This design was run with a modified .lib file in place of the original IHP SG13G2 PDK's. Gate delays, capacitances and power were changed (see the excerpt below), so these are not the results of the original IHP SG13G2. The PDK's .lef, .gds and wire RC files are unchanged.

**config.mk**
```make
export PLATFORM = ihp-sg13g2
export DESIGN_NAME = pci_bus_arbiter
export DESIGN_NICKNAME = d
export VERILOG_FILES = /design/src/rtl/pci_bus_arbiter.sv
export SDC_FILE = /design/constraint.sdc
export NUM_CORES = 1
export LEC_CHECK = 0
export BUFFER_PORTS_ARGS = -buffer_cell sg13g2_buf_2
export CAP_MARGIN = 20
export CORE_AREA = 17 17 80 83
export CTS_CLUSTER_DIAMETER = 120
export CTS_CLUSTER_SIZE = 8
export DETAILED_ROUTE_END_ITERATION = 10
export DIE_AREA = 0 0 97 100
export LIB_FILES = /design/modified/sg13g2_stdcell_typ_1p20V_25C.lib
export PLACE_DENSITY = 0.68
export SETUP_SLACK_MARGIN = 0.4
export SYNTH_ARGS = -nofsm -noshare
export SYNTH_HDL_FRONTEND = slang
export SYNTH_SLANG_ARGS = --single-unit
```
**constraint.sdc**
```tcl
create_clock -name clk -period 2 [get_ports clk]
set_input_delay 0.2 -clock clk [delete_from_list [all_inputs] [get_ports clk]]
set_output_delay 0.2 -clock clk [all_outputs]
set_load 0.05 [all_outputs]
```
**src/rtl/pci_bus_arbiter.sv**
```systemverilog
// Central round-robin arbiter for a shared PCI bus segment: issues at most one
// active-low grant, tracks FRAME/IRDY, and revokes grants that never start.
module pci_bus_arbiter #(
  parameter int N_MASTERS     = 4,
  parameter int START_TIMEOUT = 16,
  parameter int OWNER_W       = $clog2(N_MASTERS)
) (
  input  logic                 clk,
  input  logic                 rst,
  input  logic [N_MASTERS-1:0] REQ,
  output logic [N_MASTERS-1:0] GNT,
  input  logic                 FRAME,
  input  logic                 IRDY,
  output logic [OWNER_W-1:0]   bus_owner,
  output logic                 bus_busy,
  output logic                 timeout_pulse
);

  localparam int CNT_W  = $clog2(START_TIMEOUT + 1);
  localparam int CAND_W = OWNER_W + 1;
  localparam logic [CNT_W-1:0]     CNT_LAST = CNT_W'(START_TIMEOUT - 1);
  localparam logic [CNT_W-1:0]     CNT_MAX  = {CNT_W{1'b1}};
  localparam logic [CNT_W-1:0]     CNT_ONE  = CNT_W'(1);
  localparam logic [OWNER_W-1:0]   LAST_RST = OWNER_W'(N_MASTERS - 1);
  localparam logic [N_MASTERS-1:0] ALL_HIGH = {N_MASTERS{1'b1}};
  localparam logic [N_MASTERS-1:0] ONE_HOT0 = N_MASTERS'(1);

  typedef enum logic [1:0] {
    IDLE    = 2'd0,
    GRANTED = 2'd1,
    BUSY    = 2'd2
  } state_t;

  state_t                 state_r;
  logic [OWNER_W-1:0]     last_r;
  logic [OWNER_W-1:0]     owner_r;
  logic [CNT_W-1:0]       cnt_r;
  logic [N_MASTERS-1:0]   gnt_r;
  logic                   busy_r;
  logic                   tmo_r;

  logic                   bus_idle_s;
  logic                   pick_valid_s;
  logic [OWNER_W-1:0]     pick_idx_s;
  logic                   owner_req_low_s;
  logic                   other_req_low_s;
  logic [N_MASTERS-1:0]   owner_mask_s;

  // Returns {valid, index} of the first requester after 'last', wrapping at N_MASTERS.
  function automatic logic [OWNER_W:0] rr_pick(input logic [N_MASTERS-1:0] req_low,
                                               input logic [OWNER_W-1:0]   last);
    logic [OWNER_W:0] res;
    logic [CAND_W-1:0] cand;
    res = {(OWNER_W+1){1'b0}};
    for (int i = N_MASTERS; i >= 1; i--) begin
      cand = {1'b0, last} + CAND_W'(i);
      if (cand >= CAND_W'(N_MASTERS)) cand = cand - CAND_W'(N_MASTERS);
      if (req_low[cand[OWNER_W-1:0]]) res = {1'b1, cand[OWNER_W-1:0]};
    end
    return res;
  endfunction

  // Bus status and round-robin candidate for the next grant.
  always_comb begin
    bus_idle_s                 = FRAME & IRDY;
    {pick_valid_s, pick_idx_s} = rr_pick(~REQ, last_r);
    owner_mask_s               = ONE_HOT0 << owner_r;
    owner_req_low_s            = ~REQ[owner_r];
    other_req_low_s            = |(~REQ & ~owner_mask_s);
  end

  // Arbitration state machine with registered grant and status outputs.
  always_ff @(posedge clk) begin
    if (rst) begin
      state_r <= IDLE;
      gnt_r   <= ALL_HIGH;
      owner_r <= {OWNER_W{1'b0}};
      last_r  <= LAST_RST;
      cnt_r   <= {CNT_W{1'b0}};
      busy_r  <= 1'b0;
      tmo_r   <= 1'b0;
    end else begin
      tmo_r <= 1'b0;
      case (state_r)
        IDLE: begin
          // Grants only start on an idle bus, so a transaction in flight at reset is left alone.
          if (bus_idle_s && pick_valid_s) begin
            gnt_r   <= ~(ONE_HOT0 << pick_idx_s);
            owner_r <= pick_idx_s;
            last_r  <= pick_idx_s;
            cnt_r   <= {CNT_W{1'b0}};
            state_r <= GRANTED;
          end else begin
            gnt_r   <= ALL_HIGH;
          end
        end
        GRANTED: begin
          if (!FRAME) begin
            busy_r  <= 1'b1;
            state_r <= BUSY;
          end else if (!owner_req_low_s) begin
            gnt_r   <= ALL_HIGH;
            state_r <= IDLE;
          end else if (cnt_r == CNT_LAST) begin
            gnt_r   <= ALL_HIGH;
            tmo_r   <= 1'b1;
            state_r <= IDLE;
          end else if (cnt_r != CNT_MAX) begin
            cnt_r   <= cnt_r + CNT_ONE;
          end else begin
            cnt_r   <= cnt_r;
          end
        end
        BUSY: begin
          // Dropping GNT only stops the owner from starting another cycle; it finishes the current one.
          if (bus_idle_s) begin
            gnt_r   <= ALL_HIGH;
            busy_r  <= 1'b0;
            state_r <= IDLE;
          end else if (!owner_req_low_s || other_req_low_s) begin
            gnt_r   <= ALL_HIGH;
          end else begin
            gnt_r   <= gnt_r;
          end
        end
        default: begin
          gnt_r   <= ALL_HIGH;
          busy_r  <= 1'b0;
          state_r <= IDLE;
        end
      endcase
    end
  end

  assign GNT           = gnt_r;
  assign bus_owner     = owner_r;
  assign bus_busy      = busy_r;
  assign timeout_pulse = tmo_r;

endmodule

```
**ihp-sg13g2_excerpts/config.mk**
```make
# Some lines of ihp-sg13g2/config.mk
# The design's config.mk overrides what is set with ?=.
export DONT_USE_CELLS += \
sg13g2_lgcp_1 \
sg13g2_sighold \
sg13g2_slgcp_1 \
sg13g2_dfrbp_2
export IO_PLACER_V ?= Metal2
export IO_PLACER_H ?= Metal3
export MIN_ROUTING_LAYER    ?= Metal2
export MAX_ROUTING_LAYER    ?= Metal5
```
**ihp-sg13g2_excerpts/tech.lef**
```lef
# Some lines of ihp-sg13g2/lef/sg13g2_tech.lef
LAYER Metal1
  TYPE ROUTING ;
  DIRECTION HORIZONTAL ;
  PITCH 0.42 ;
  WIDTH 0.16 ;
END Metal1
LAYER Metal2
  TYPE ROUTING ;
  DIRECTION VERTICAL ;
  PITCH 0.48 ;
  WIDTH 0.20 ;
END Metal2
LAYER Metal3
  TYPE ROUTING ;
  DIRECTION HORIZONTAL ;
  PITCH 0.42 ;
  WIDTH 0.20 ;
END Metal3
LAYER Metal4
  TYPE ROUTING ;
  DIRECTION VERTICAL ;
  PITCH 0.48 ;
  WIDTH 0.20 ;
END Metal4
LAYER Metal5
  TYPE ROUTING ;
  DIRECTION HORIZONTAL ;
  PITCH 0.42 ;
  WIDTH 0.20 ;
END Metal5
# Some lines of ihp-sg13g2/lef/sg13g2_stdcell.lef
SITE CoreSite
  CLASS CORE ;
  SIZE 0.48 BY 3.78 ;
END CoreSite
```
**ihp-sg13g2_excerpts/setRC.tcl**
```tcl
# Some lines of ihp-sg13g2/setRC.tcl
# Resistance in kohm and capacitance in pF, per um of wire. Final timing uses extracted values instead.
set_layer_rc -layer Metal2 -resistance 2.53519E-03 -capacitance 1.69121E-04
set_layer_rc -layer Metal3 -resistance 1.54329E-03 -capacitance 1.82832E-04
set_layer_rc -layer Metal4 -resistance 6.31424E-04 -capacitance 1.66454E-04
set_layer_rc -layer Metal5 -resistance 6.84051E-04 -capacitance 8.57431E-05
set_wire_rc -signal -resistance 2.07259E-03 -capacitance 1.73072E-04
set_wire_rc -clock -resistance 2.48603E-03 -capacitance 1.44812E-04
```
**ihp-sg13g2_excerpts/modified/cells.lib**
```liberty
/* modified .lib: these are not the original PDK's values */
/* An excerpt, not the whole library; the values are the modified ones that the flow read. It holds,
   for a selection of cell families, the type with the most total area after synthesis (run 1). It
   also covers part of the worst setup path after synthesis (run 1). Delay tables are given for some
   arcs of that path, cut to the rows and columns near its slews and loads. Where several tables fit
   an arc's edges, the slowest sets its delay; tables that set no delay on this path are left out.
   Further tables are examples, with their first few index points only. Everything else is left out.
   */
/* /design/modified/sg13g2_stdcell_typ_1p20V_25C.lib (modified) */
library (sg13g2_stdcell_typ_1p20V_25C) {
  delay_model : table_lookup;
  capacitive_load_unit (1,pf);
  leakage_power_unit : "1pW";
  time_unit : "1ns";
  voltage_unit : "1V";
  nom_voltage : 1.2;
  power_lut_template (POWER_7x7ds1) {
    variable_1 : input_transition_time;
    variable_2 : total_output_net_capacitance;
  }
  lu_table_template (TIMING_DELAY_7x7ds1) {
    variable_1 : input_net_transition;
    variable_2 : total_output_net_capacitance;
  }
  power_lut_template (passive_POWER_7x1ds1) {
    variable_1 : input_transition_time;
  }
  cell (sg13g2_a21oi_1) {
    area : 9.072;
    cell_leakage_power : 172.86;
    pin (Y) {
      direction : "output";
      function : "!((A1*A2)+B1)";
      timing () {
        related_pin : "A2";
        timing_sense : negative_unate;
        timing_type : combinational;
        cell_rise (TIMING_DELAY_7x7ds1) {
          index_1 ("0.0186, 0.0966, 0.174");
          index_2 ("0.001, 0.0234");
          values ( \
            "0.0604401, 0.205096", \
            "0.091437, 0.241601", \
            "0.11015, 0.272224" \
          );
        }
      }
      internal_power () {
        related_pin : "B1";
        rise_power (POWER_7x7ds1) {
          index_1 ("0.0186, 0.0966");
          index_2 ("0.001, 0.0234, 0.039");
          values ( \
            "0.00200635, 0.00240666, 0.00236973", \
            "0.00195317, 0.00218401, 0.00222698" \
          );
        }
      }
    }
    pin (A1) {
      direction : "input";
      capacitance : 0.00213988;
    }
    pin (A2) {
      direction : "input";
      capacitance : 0.00216514;
    }
    pin (B1) {
      direction : "input";
      capacitance : 0.00204359;
    }
  }
  cell (sg13g2_and4_1) {
    area : 14.5152;
    cell_leakage_power : 132.161;
    pin (X) {
      direction : "output";
      function : "(A*B*C*D)";
      timing () {
        related_pin : "A";
        timing_sense : positive_unate;
        timing_type : combinational;
        cell_rise (TIMING_DELAY_7x7ds1) {
          index_1 ("0.0186, 0.0966, 0.174");
          index_2 ("0.001, 0.0234, 0.039");
          values ( \
            "0.0989912, 0.171086, 0.21073", \
            "0.125158, 0.197849, 0.237423", \
            "0.14653, 0.220019, 0.259856" \
          );
        }
      }
    }
    pin (A) {
      direction : "input";
      capacitance : 0.0021091;
    }
    pin (B) {
      direction : "input";
      capacitance : 0.00222125;
    }
    pin (C) {
      direction : "input";
      capacitance : 0.00221716;
    }
    pin (D) {
      direction : "input";
      capacitance : 0.00222424;
    }
  }
  cell (sg13g2_buf_16) {
    area : 45.36;
    cell_leakage_power : 1233;
    pin (X) {
      direction : "output";
      function : "A";
      timing () {
        related_pin : "A";
        timing_sense : positive_unate;
        timing_type : combinational;
        cell_rise (TIMING_DELAY_7x7ds1) {
          index_1 ("0.0966, 0.174, 0.3294, 0.6408");
          index_2 ("0.001, 0.3744");
          values ( \
            "0.0711436, 0.12827", \
            "0.0896998, 0.148358", \
            "0.116684, 0.178578", \
            "0.153771, 0.223442" \
          );
        }
      }
    }
    pin (A) {
      direction : "input";
      capacitance : 0.0167089;
    }
  }
  cell (sg13g2_dfrbpq_1) {
    area : 48.9888;
    cell_leakage_power : 755.564;
    pin (Q) {
      direction : "output";
      function : "IQ";
      timing () {
        related_pin : "CLK";
        timing_sense : non_unate;
        timing_type : rising_edge;
        cell_rise (TIMING_DELAY_7x7ds1) {
          index_1 ("0.0186, 0.0966");
          index_2 ("0.039, 0.0648, 0.108");
          values ( \
            "0.217195, 0.276128, 0.374153", \
            "0.24857, 0.30721, 0.405299" \
          );
        }
      }
    }
    pin (CLK) {
      direction : "input";
      capacitance : 0.00216035;
      internal_power () {
        rise_power (passive_POWER_7x1ds1) {
          index_1 ("0.0186, 0.0966");
          values ( \
            "0.0106049, 0.0102341" \
          );
        }
      }
    }
    pin (D) {
      direction : "input";
      capacitance : 0.0011073;
    }
    pin (RESET_B) {
      direction : "input";
      capacitance : 0.00396759;
    }
    ff (IQ,IQN) {
      clear : "RESET_B'";
      clocked_on : "CLK";
      next_state : "D";
    }
  }
  cell (sg13g2_inv_1) {
    area : 5.4432;
    cell_leakage_power : 97.655;
    pin (Y) {
      direction : "output";
      function : "!(A)";
      timing () {
        related_pin : "A";
        timing_sense : negative_unate;
        timing_type : combinational;
        cell_rise (TIMING_DELAY_7x7ds1) {
          index_1 ("0.0186, 0.0966, 0.174");
          index_2 ("0.001, 0.0234");
          values ( \
            "0.024472, 0.101027", \
            "0.0474017, 0.151581", \
            "0.0588566, 0.191626" \
          );
        }
      }
    }
    pin (A) {
      direction : "input";
      capacitance : 0.00203589;
    }
  }
  cell (sg13g2_mux4_1) {
    area : 38.1024;
    cell_leakage_power : 706.762;
    pin (X) {
      direction : "output";
      function : "(A0*(!S0*!S1))+(A1*(S0*!S1))+(A2*(!S0*S1))+(A3*(S0*S1))";
      timing () {
        related_pin : "S0";
        timing_sense : negative_unate;
        timing_type : combinational;
        when : "(A2 * !A3 * S1)";
        cell_fall (TIMING_DELAY_7x7ds1) {
          index_1 ("0.0186, 0.0966, 0.174");
          index_2 ("0.001, 0.0234, 0.039");
          values ( \
            "0.22406, 0.317146, 0.363406", \
            "0.269592, 0.362516, 0.4089", \
            "0.298638, 0.39146, 0.43734" \
          );
        }
      }
    }
    pin (A0) {
      direction : "input";
      capacitance : 0.00297717;
    }
    pin (A1) {
      direction : "input";
      capacitance : 0.00295292;
    }
    pin (A2) {
      direction : "input";
      capacitance : 0.00297572;
    }
    pin (A3) {
      direction : "input";
      capacitance : 0.00304181;
    }
    pin (S0) {
      direction : "input";
      capacitance : 0.00882619;
    }
    pin (S1) {
      direction : "input";
      capacitance : 0.00536931;
    }
  }
  cell (sg13g2_nand2_1) {
    area : 7.2576;
    cell_leakage_power : 106.432;
    pin (Y) {
      direction : "output";
      function : "!(A*B)";
      timing () {
        related_pin : "A";
        timing_sense : negative_unate;
        timing_type : combinational;
        cell_rise (TIMING_DELAY_7x7ds1) {
          index_1 ("0.0186, 0.0966");
          index_2 ("0.001, 0.0234, 0.039");
          values ( \
            "0.0149939, 0.0573278, 0.0858634", \
            "0.0288457, 0.0854786, 0.115032" \
          );
        }
      }
    }
    pin (A) {
      direction : "input";
      capacitance : 0.00256848;
    }
    pin (B) {
      direction : "input";
      capacitance : 0.00265053;
    }
  }
  cell (sg13g2_nor2_1) {
    area : 7.2576;
    cell_leakage_power : 92.8743;
    pin (Y) {
      direction : "output";
      function : "!(A+B)";
      internal_power () {
        related_pin : "B";
        rise_power (POWER_7x7ds1) {
          index_1 ("0.0186, 0.0966, 0.174");
          index_2 ("0.001, 0.0234, 0.039");
          values ( \
            "0.00193233, 0.00229375, 0.00229592", \
            "0.00186016, 0.00207464, 0.00210536", \
            "0.00199346, 0.0020555, 0.00207197" \
          );
        }
      }
    }
    pin (A) {
      direction : "input";
      capacitance : 0.00237173;
    }
    pin (B) {
      direction : "input";
      capacitance : 0.00227687;
    }
  }
  cell (sg13g2_nor2b_2) {
    area : 12.7008;
    pin (Y) {
      direction : "output";
      function : "!(A+!B_N)";
      timing () {
        related_pin : "B_N";
        timing_sense : positive_unate;
        timing_type : combinational;
        cell_rise (TIMING_DELAY_7x7ds1) {
          index_1 ("0.0966, 0.174, 0.3294");
          index_2 ("0.001, 0.0468");
          values ( \
            "0.138735, 0.300031", \
            "0.168778, 0.331018", \
            "0.212886, 0.377029" \
          );
        }
      }
    }
    pin (A) {
      direction : "input";
      capacitance : 0.00442389;
    }
    pin (B_N) {
      direction : "input";
      capacitance : 0.00209077;
    }
  }
  cell (sg13g2_o21ai_1) {
    area : 9.072;
    cell_leakage_power : 184.894;
    pin (Y) {
      direction : "output";
      function : "!((A1+A2)*B1)";
      timing () {
        related_pin : "A2";
        timing_sense : negative_unate;
        timing_type : combinational;
        cell_fall (TIMING_DELAY_7x7ds1) {
          index_1 ("0.0186, 0.0966, 0.174");
          index_2 ("0.001, 0.0234, 0.039");
          values ( \
            "0.0460072, 0.156397, 0.231496", \
            "0.0732018, 0.197427, 0.273496", \
            "0.0880674, 0.231253, 0.310927" \
          );
        }
      }
    }
    pin (A1) {
      direction : "input";
      capacitance : 0.00350641;
    }
    pin (A2) {
      direction : "input";
      capacitance : 0.00347422;
    }
    pin (B1) {
      direction : "input";
      capacitance : 0.00333802;
    }
  }
  cell (sg13g2_or2_1) {
    area : 9.072;
    cell_leakage_power : 96.5118;
    pin (X) {
      direction : "output";
      function : "(A+B)";
      timing () {
        related_pin : "A";
        timing_sense : positive_unate;
        timing_type : combinational;
        cell_rise (TIMING_DELAY_7x7ds1) {
          index_1 ("0.0186, 0.0966, 0.174");
          index_2 ("0.001, 0.0234");
          values ( \
            "0.0631307, 0.137022", \
            "0.104754, 0.179231", \
            "0.131597, 0.207048" \
          );
        }
      }
    }
    pin (A) {
      direction : "input";
      capacitance : 0.00241938;
    }
    pin (B) {
      direction : "input";
      capacitance : 0.00225118;
    }
  }
  cell (sg13g2_tiehi) {
    area : 7.2576;
    cell_leakage_power : 54.0015;
    pin (L_HI) {
      direction : "output";
      function : "1";
    }
  }
}
```
The following results are with the modified .lib, not the original.
=== Use of the excerpt's cells after synthesis (run 1) ===
{| class="wikitable"
|+ Instances and area
! library cell !! number !! area (sq um)
|-
| dfrbpq_1 || 17 || 832.8
|-
| nor2_1 || 15 || 108.9
|-
| a21oi_1 || 10 || 90.7
|-
| o21ai_1 || 9 || 81.6
|-
| nand2_1 || 8 || 58.1
|-
| inv_1 || 9 || 49.0
|-
| buf_16 || 1 || 45.4
|-
| mux4_1 || 1 || 38.1
|-
| and4_1 || 2 || 29.0
|-
| nor2b_2 || 1 || 12.7
|-
| or2_1 || 1 || 9.1
|-
| tiehi || 1 || 7.3
|-
| other types (16) || 41 || 447.9
|-
| all cells || 116 || 1810.5
|}

=== Slew, load and delay along the worst setup path after synthesis (run 1) ===
OpenSTA, ideal clock, no wires.

* Path kind: reg-to-reg
* Launch clock arrival: 0.0000 ns

{| class="wikitable"
|+ Arcs
! library cell !! pins !! transitions !! input transition (ns) !! fanout !! output load (pF) !! cell delay (ns) !! output arrival (ns)
|-
| dfrbpq_1 || CLK to Q || rise to rise || 0.0000 || 2 || 0.0670 || 0.2737 || 0.2737
|-
| buf_16 || A to X || rise to rise || 0.2278 || 8 || 0.0277 || 0.1033 || 0.3770
|-
| mux4_1 || S0 to X || rise to fall || 0.0235 || 3 || 0.0088 || 0.2593 || 0.6363
|-
| nor3_2 || B to Y || fall to rise || 0.0665 || 6 || 0.0168 || 0.1799 || 0.8162
|-
| nor2b_2 || B_N to Y || rise to rise || 0.1696 || 2 || 0.0058 || 0.1839 || 1.0002
|-
| o21ai_1 || A2 to Y || rise to fall || 0.0572 || 1 || 0.0021 || 0.0654 || 1.0655
|-
| a21oi_1 || A2 to Y || fall to rise || 0.0450 || 1 || 0.0011 || 0.0716 || 1.1371
|}

* Data arrival time: 1.1371 ns
* Required time: 1.8978 ns
* Path slack: 0.7606 ns

The following results are with the modified .lib, not the original.
==> results of run 1 <==
state kept, by name, summed over array words and instances (netlist names):
register,count
cnt_r,5
GNT,4
bus_owner,2
last_r,2
state_r,2
bus_busy,1
timeout_pulse,1
where the power goes:
part / total (uW) / switching [uW] / internal, uW
clock network: 147 / 70.3 / 76.4
logic: 74.8 / 44.6 / 30.2
registers: 446 / 6.23 / 440
total: 668 / 121 / 547
per-layer routing:
metal   routed length (um)  vias up  part of all wire, %  GRT usage [%]
Metal1                   -      487                    -              -
Metal2                1550      410                   51           13.1
Metal3                1420       16                   47           7.82
Metal4                  81        0                  2.7              0
Metal5                   0        -                    0              0
layout make-up:
cell class                      count  area [um^2]  area share (%)
Inverter                            9         49.0            2.34
Tie cell                           17          123            5.90
Multi-Input combinational cell     86          862            41.2
Timing Repair Buffer               18          158            7.55
Sequential cell                    17          833            39.8
Clock buffer                        8         67.1            3.21
layout by cell type (no fill, tap or decap):
master / synthesis / final
nor2_1: 15 / 15
and2_1: 2 / 2
or2_1: 1 / 1
a21oi_1: 10 / 10
nand2b_1: 1 / 1
nand2_1: 8 / 8
and4_1: 2 / 2
buf_2: 0 / 20
inv_1: 9 / 9
nor2b_1: 5 / 5
nor3_1: 3 / 3
nand3b_1: 3 / 3
a21oi_2: 1 / 1
nor4_1: 3 / 3
mux2_1: 1 / 1
a221oi_1: 2 / 2
tiehi: 1 / 17
o21ai_1: 9 / 9
nand3_1: 4 / 4
a21o_1: 2 / 2
a22oi_1: 7 / 7
dfrbpq_1: 17 / 17
nand4_1: 2 / 2
nor2b_2: 1 / 1
mux4_1: 1 / 1
and3_1: 2 / 2
nor3_2: 1 / 1
buf_1: 2 / 6
worst max-delay path by stage:
stage	startpoint	to	slack, ns	depth (start not counted)
after floorplan	bus_owner[0]	cnt_r[1]	0.76	6
after global placement	REQ[3]	cnt_r[1]	0.83	6
after detailed placement	REQ[3]	cnt_r[1]	0.81	6
after CTS	bus_owner[0]	GNT[2]	0.84	6
after global routing	bus_owner[0]	GNT[2]	0.72	6
final	bus_owner[0]	cnt_r[1]	0.86	5
cell families after synthesis:
kind of cell | count (synthesis) | share of synthesized area [%]
DFF | 17 | 46.0
other | 1 | 0.401
and+or+nand+nor | 53 | 27.0
AOI/OAI and AO/OA | 31 | 17.5
buffers and inverters | 12 | 6.01
muxes | 2 | 3.11
stage by stage:
stage          power, uW  util [%]
3_5_place_dp         525      53.7
4_1_cts              672      55.4
2_1_floorplan        507         -
5_1_grt              697      55.4
3_3_place_gp         524      53.7
6_report             668      55.4
==> summary.md, run 1 <==
| Metric | Value |
|---|---|
| Run status | `finished clean` |
| Quantity of hold-fixing buffers added after cts | `0` |
| Width of the chip | `slightly below 100 um` |
| Number of antenna violations at the first check in global routing | `0` |
| Startpoint type of the worst setup path | `flip-flop` |
| WS Path Type | `flip-flop to flip-flop` |
| Post-synth top area cell | `dfrbpq_1` |
| Router iterations before antenna repair | `4` |
| NumNets Final | `between 150 and 200` |
| Height of the chip | `around 100 um` |
| Per-cell routed wire length | `slightly below 20 um` |
| Area growth from synthesis to layout | `15.5%` |
| Total cell area at the placement stage | `approximately 2000 um^2` |
| Worst-path cell chain | `mux4_1 > nor3_2 > nor2b_2 > o21ai_1 > a21oi_1` |
| Area contributors post-synth | `dfrbpq_1 (46%), nor2_1 (6.0%), a21oi_1 (5.0%)` |
| Num CTS Buffers | `5` |
| Final WL | `between 3000 and 4000 um` |
| Final std cell area, no fill | `between 2000 and 2500 um^2` |
| Clock tree from TritonCTS | `done` |
| Post-CTS Setup Repair Bufs | `0` |
| Family with the most delay on the worst path | `simple AND/OR/NAND/NOR gates` |
| Via count of the first global-routing pass | `~900` |
| Most instantiated flip-flop cell in the synthesis netlist | `dfrbpq_1` |
| Largest driver fanout on the critical path | `6` |
| Pins Over Slew Limit | `0` |
| Final setup viols | `0` |
| Post-synthesis register bit count | `17` |
| Type of the worst min-delay path | `input port to flip-flop` |
| Overall fraction of global-route tracks in use | `5.03%` |
| Relative slew slack | `91.4%` |
| R2r endpoint | `cnt_r[1]` |
| Sequential fraction of the synthesis area | `46.0%` |
| Final worst-path cycle share | `around 57%` |
| Worst Clk Skew | `approximately 0.010 ns` |
| Crit path DAT | `1.17 ns` |
| Fraction of layout instances using a drive strength above 1 | `about 15%` |
| Placer Congestion | `0.474` |
| Final instance count without filler cells | `155` |
| End point of the most critical hold path | `bus_owner[1]` |
| Filler Cell Count | `approximately 230` |
| Quantity of gates resized following cts | `0` |
| Min-delay src | `rst` |
| Tapcell count | `0` |
| Leading cell type by number of instances after synthesis | `dfrbpq_1` |
| Cell type of the slowest stage on the worst timing path | `mux4_1` |
| Reg-to-Reg Start | `bus_owner[0]` |
| IO buf count | `15` |
| Setup ws final | `0.856 ns` |
| Reported leakage power | `roughly 0.11 uW` |
| # diodes | `0` |
| Synth top cells by count | `dfrbpq_1 (17), nor2_1 (15), a21oi_1 (10)` |
| Pwr dens | `between 300 and 400 nW/um^2` |
| Final global-route overflow total | `0` |
| Worst Tran Pin Value | `0.215 ns` |
| Dpl hpwl | `2400 um` |
| Highest Clock Rate | `a little under 900 MHz` |
| MaxCap Viol Count | `0` |
| Number of distinct library cells after synthesis | `28` |
| Setup slack at placement | `a little over 0.8 ns` |
| DP Cell Count | `about 150` |
| Maximum number of pins on one net before global-route repair | `9` |
| Shortest period the worst path allows | `between 1 and 1.5 ns` |
| Row cnt | `16` |
| Antenna Nets Post-Route | `0` |
| Number of primary I/O pins | `16` |
| Clock slew at reported path FFs | `about 0.040 ns` |
| Max-fanout violation count | `0` |
| Peak ir drop on the vdd network | `around 2600 uV` |
| Remaining design rule violation count | `0` |
| Worst skew pair latency | `approximately 0.14 ns` |
| CTS root buf | `buf_2` |
| Via count | `a little over 900` |
| Sinks on Clock Net | `17` |
| Worst setup slack for register-to-register paths | `between 0.8 and 0.9 ns` |
| Number of failing hold endpoints at the final stage | `0` |
| Buffer and inverter count on the worst path | `0` |
| RSZ-0062 raised after global routing | `false` |
| Synthesized area per cell | `15.6 um^2` |
| Worst setup EP type | `flip-flop` |
| Core box area | `3770 um^2` |
| Maximum root-to-sink buffer count | `2` |
| Total number of yosys warnings | `1` |
| Minimum hold slack | `about 0.20 ns` |
| Iteration-0 DRC count of the detailed router | `71` |
| Number of standard cells after synthesis | `between 100 and 150` |
| Area fraction of the dominant cell type after synthesis | `approximately 46%` |
| First-pass GRT wire length | `5100 um` |
| Worst r2r path cells | `5` |
| Die Footprint | `9700 um^2` |
| Stage delay of the slowest cell on the critical path | `around 0.3 ns` |
| Drt via density | `5.89` |
| Hold Path Stages | `2` |
| Synthesized cell area | `about 1800 um^2` |
| Final setup TNS | `0 ns` |
| Starting density of the core | `between 40 and 50%` |
| Number of H-tree levels | `2` |
| Data required time of the critical path | `slightly above 2 ns` |
Note: power is estimated with default switching activity, not from simulation.
==> run 2: changes to the inputs <==
- PLACE_DENSITY: 0.68 -> 0.71
- clock period: 2 -> 1 ns (I/O delays scaled with it)
The following results are with the modified .lib, not the original.
==> summary.md, run 2 (synthesis results as in run 1) <==
| Metric | Value |
|---|---|
| Final worst-path cycle share | `105%` |
| Remaining design rule violation count | `0` |
| Placer Congestion | `between 0.4 and 0.5` |
| Clock tree from TritonCTS | `done` |
| Final setup viols | `4` |
| Row cnt | `16` |
| Overall fraction of global-route tracks in use | `between 5 and 6%` |
| RSZ-0062 raised after global routing | `true` |
| Largest driver fanout on the critical path | `4` |
| Pins Over Slew Limit | `0` |
| Height of the chip | `100 um` |
| Final WL | `around 3800 um` |
| Max-fanout violation count | `0` |
| Internal Dissipation | `1150 uW` |
| Most common cell after layout, fill and taps aside | `buf_1` |
| Area growth from synthesis to layout | `37.7%` |
| Setup ws final | `-0.0459 ns` |
| Number of failing hold endpoints at the final stage | `0` |
| Drt via density | `between 5 and 6` |
| Final std cell area, no fill | `between 2000 and 2500 um^2` |
| Maximum root-to-sink buffer count | `2` |
| Sinks on Clock Net | `17` |
| Pwr dens | `around 570 nW/um^2` |
| Starting density of the core | `a little under half` |
| Data required time of the critical path | `1.03 ns` |
| Number of antenna violations at the first check in global routing | `0` |
| Peak ir drop on the vdd network | `slightly below 4000 uV` |
| Die Footprint | `9700 um^2` |
| # diodes | `0` |
| Commonest cells after routing, fill and taps aside | `buf_1 (28), buf_2 (27), tiehi (17)` |
| Clock power frac | `between 20% and 30%` |
| Iteration-0 DRC count of the detailed router | `45` |
| Run status | `finished with violations` |
| Per-cell routed wire length | `approximately 20 um` |
| Core box area | `3770 um^2` |
| Maximum number of pins on one net before global-route repair | `9` |
| MaxCap Viol Count | `0` |
| Startpoint type of the worst setup path | `flip-flop` |
| Switching part of the total | `a little under a fifth` |
| Tapcell count | `0` |
| Sequential group share of total power | `a little over three fifths` |
| Total cell area at the placement stage | `2110 um^2` |
| Max reg flops | `5` |
| Type of the worst min-delay path | `input port to flip-flop` |
| Minimum hold slack | `a little under 0.1 ns` |
| Worst Tran Pin Value | `roughly 0.17 ns` |
| Clock slew at reported path FFs | `around 0.040 ns` |
| Final global-route overflow total | `0` |
| Reported leakage power | `between 0.09 and 0.1 uW` |
| Crit path DAT | `1.08 ns` |
| Width of the chip | `approximately 97 um` |
| Net load switching power | `around 270 uW` |
| Via count | `between 1000 and 1500` |
| Quantity of hold-fixing buffers added after cts | `0` |
| NumNets Final | `between 150 and 200` |
| Relative slew slack | `approximately 93%` |
| Highest Clock Rate | `956 MHz` |
| Number of H-tree levels | `2` |
| Via count of the first global-routing pass | `approximately 1100` |
| Failing checks | `negative setup slack` |
| Worst Clk Skew | `about 0.009 ns` |
| Num CTS Buffers | `5` |
| IO buf count | `15` |
| Fraction of layout instances using a drive strength above 1 | `29.3%` |
| Reg with most FFs | `cnt_r` |
| Combinational share of power | `16.0%` |
| Router iterations before antenna repair | `4` |
| Antenna Nets Post-Route | `0` |
| Worst skew pair latency | `0.14 ns` |
| CTS root buf | `buf_2` |
| Number of primary I/O pins | `16` |
| Finished Core Util | `66.1%` |
| WS Path Type | `flip-flop to flip-flop` |
| Shortest period the worst path allows | `between 1 and 1.5 ns` |
| First-pass GRT wire length | `about 6100 um` |
| Dpl hpwl | `approximately 2700 um` |
| Worst setup EP type | `flip-flop` |
## run 2: cell types whose count changed in the layout (fill, tap and decap cells not counted), sizes merged
cell	change
buf	+33
## run 2: cell type report
type                    instances  area, um^2
inverters                       9        50.8
clock buffers                   8        67.1
fillers                       194        1280
repair buffers                 51         475
flip-flops and latches         17         842
multi-input cells              86         934
tie cells                      17         123
## run 2: worst paths after layout
check	startpoint	slack, ns	depth (start not counted)	endpoint
hold / removal	rst	0.1	2	bus_owner[1]
setup reg to reg	bus_owner[0]	-0.05	7	cnt_r[1]
setup / recovery	bus_owner[0]	-0.05	7	cnt_r[1]
hold reg to reg	bus_busy	0.26	2	bus_busy
## run 2: metrics by stage
stage	power, uW	TNS, ns	cells	setup slack (ns)
finish	1420	-0.146	188	-0.0459
CTS	1380	-0.166	172	-0.0430
global route	1480	-0.669	188	-0.100
global placement	1060	0	156	0.0143
floorplan	1020	-0.298	132	-0.129
detailed placement	1070	-0.0212	156	-0.0212
## run 2: layer usage
metal	up-vias	global-route usage [%]	wire, um
Metal1	552	-	-
Metal2	463	15.4	1970
Metal3	43	8.96	1570
Metal4	0	0	238
Metal5	-	0	0
## run 2: critical path, stage by stage, from the launching register on
cell	delay (ns)
dfrbpq_2	0.16
mux4_1	0.27
nor3_2	0.11
buf_2	0.08
buf_1	0.05
a21oi_2	0.07
o21ai_1	0.11
a21oi_1	0.08
## run 2: power groups by stage
stage / clock network, uW / logic (uW) / registers (uW)
floorplan: 0 / 99.0 / 921
detailed placement: 0 / 162 / 905
global placement: 0 / 158 / 905
finish: 295 / 226 / 897
CTS: 304 / 177 / 897
global route: 332 / 249 / 897
## run 2: what timing repair did
item                       4_1_cts  5_1_grt
setup endpoints to repair       18       19
hold endpoints to repair         0        0
pin swaps                        6       13
setup buffers                    8       16
resized for setup                9       18
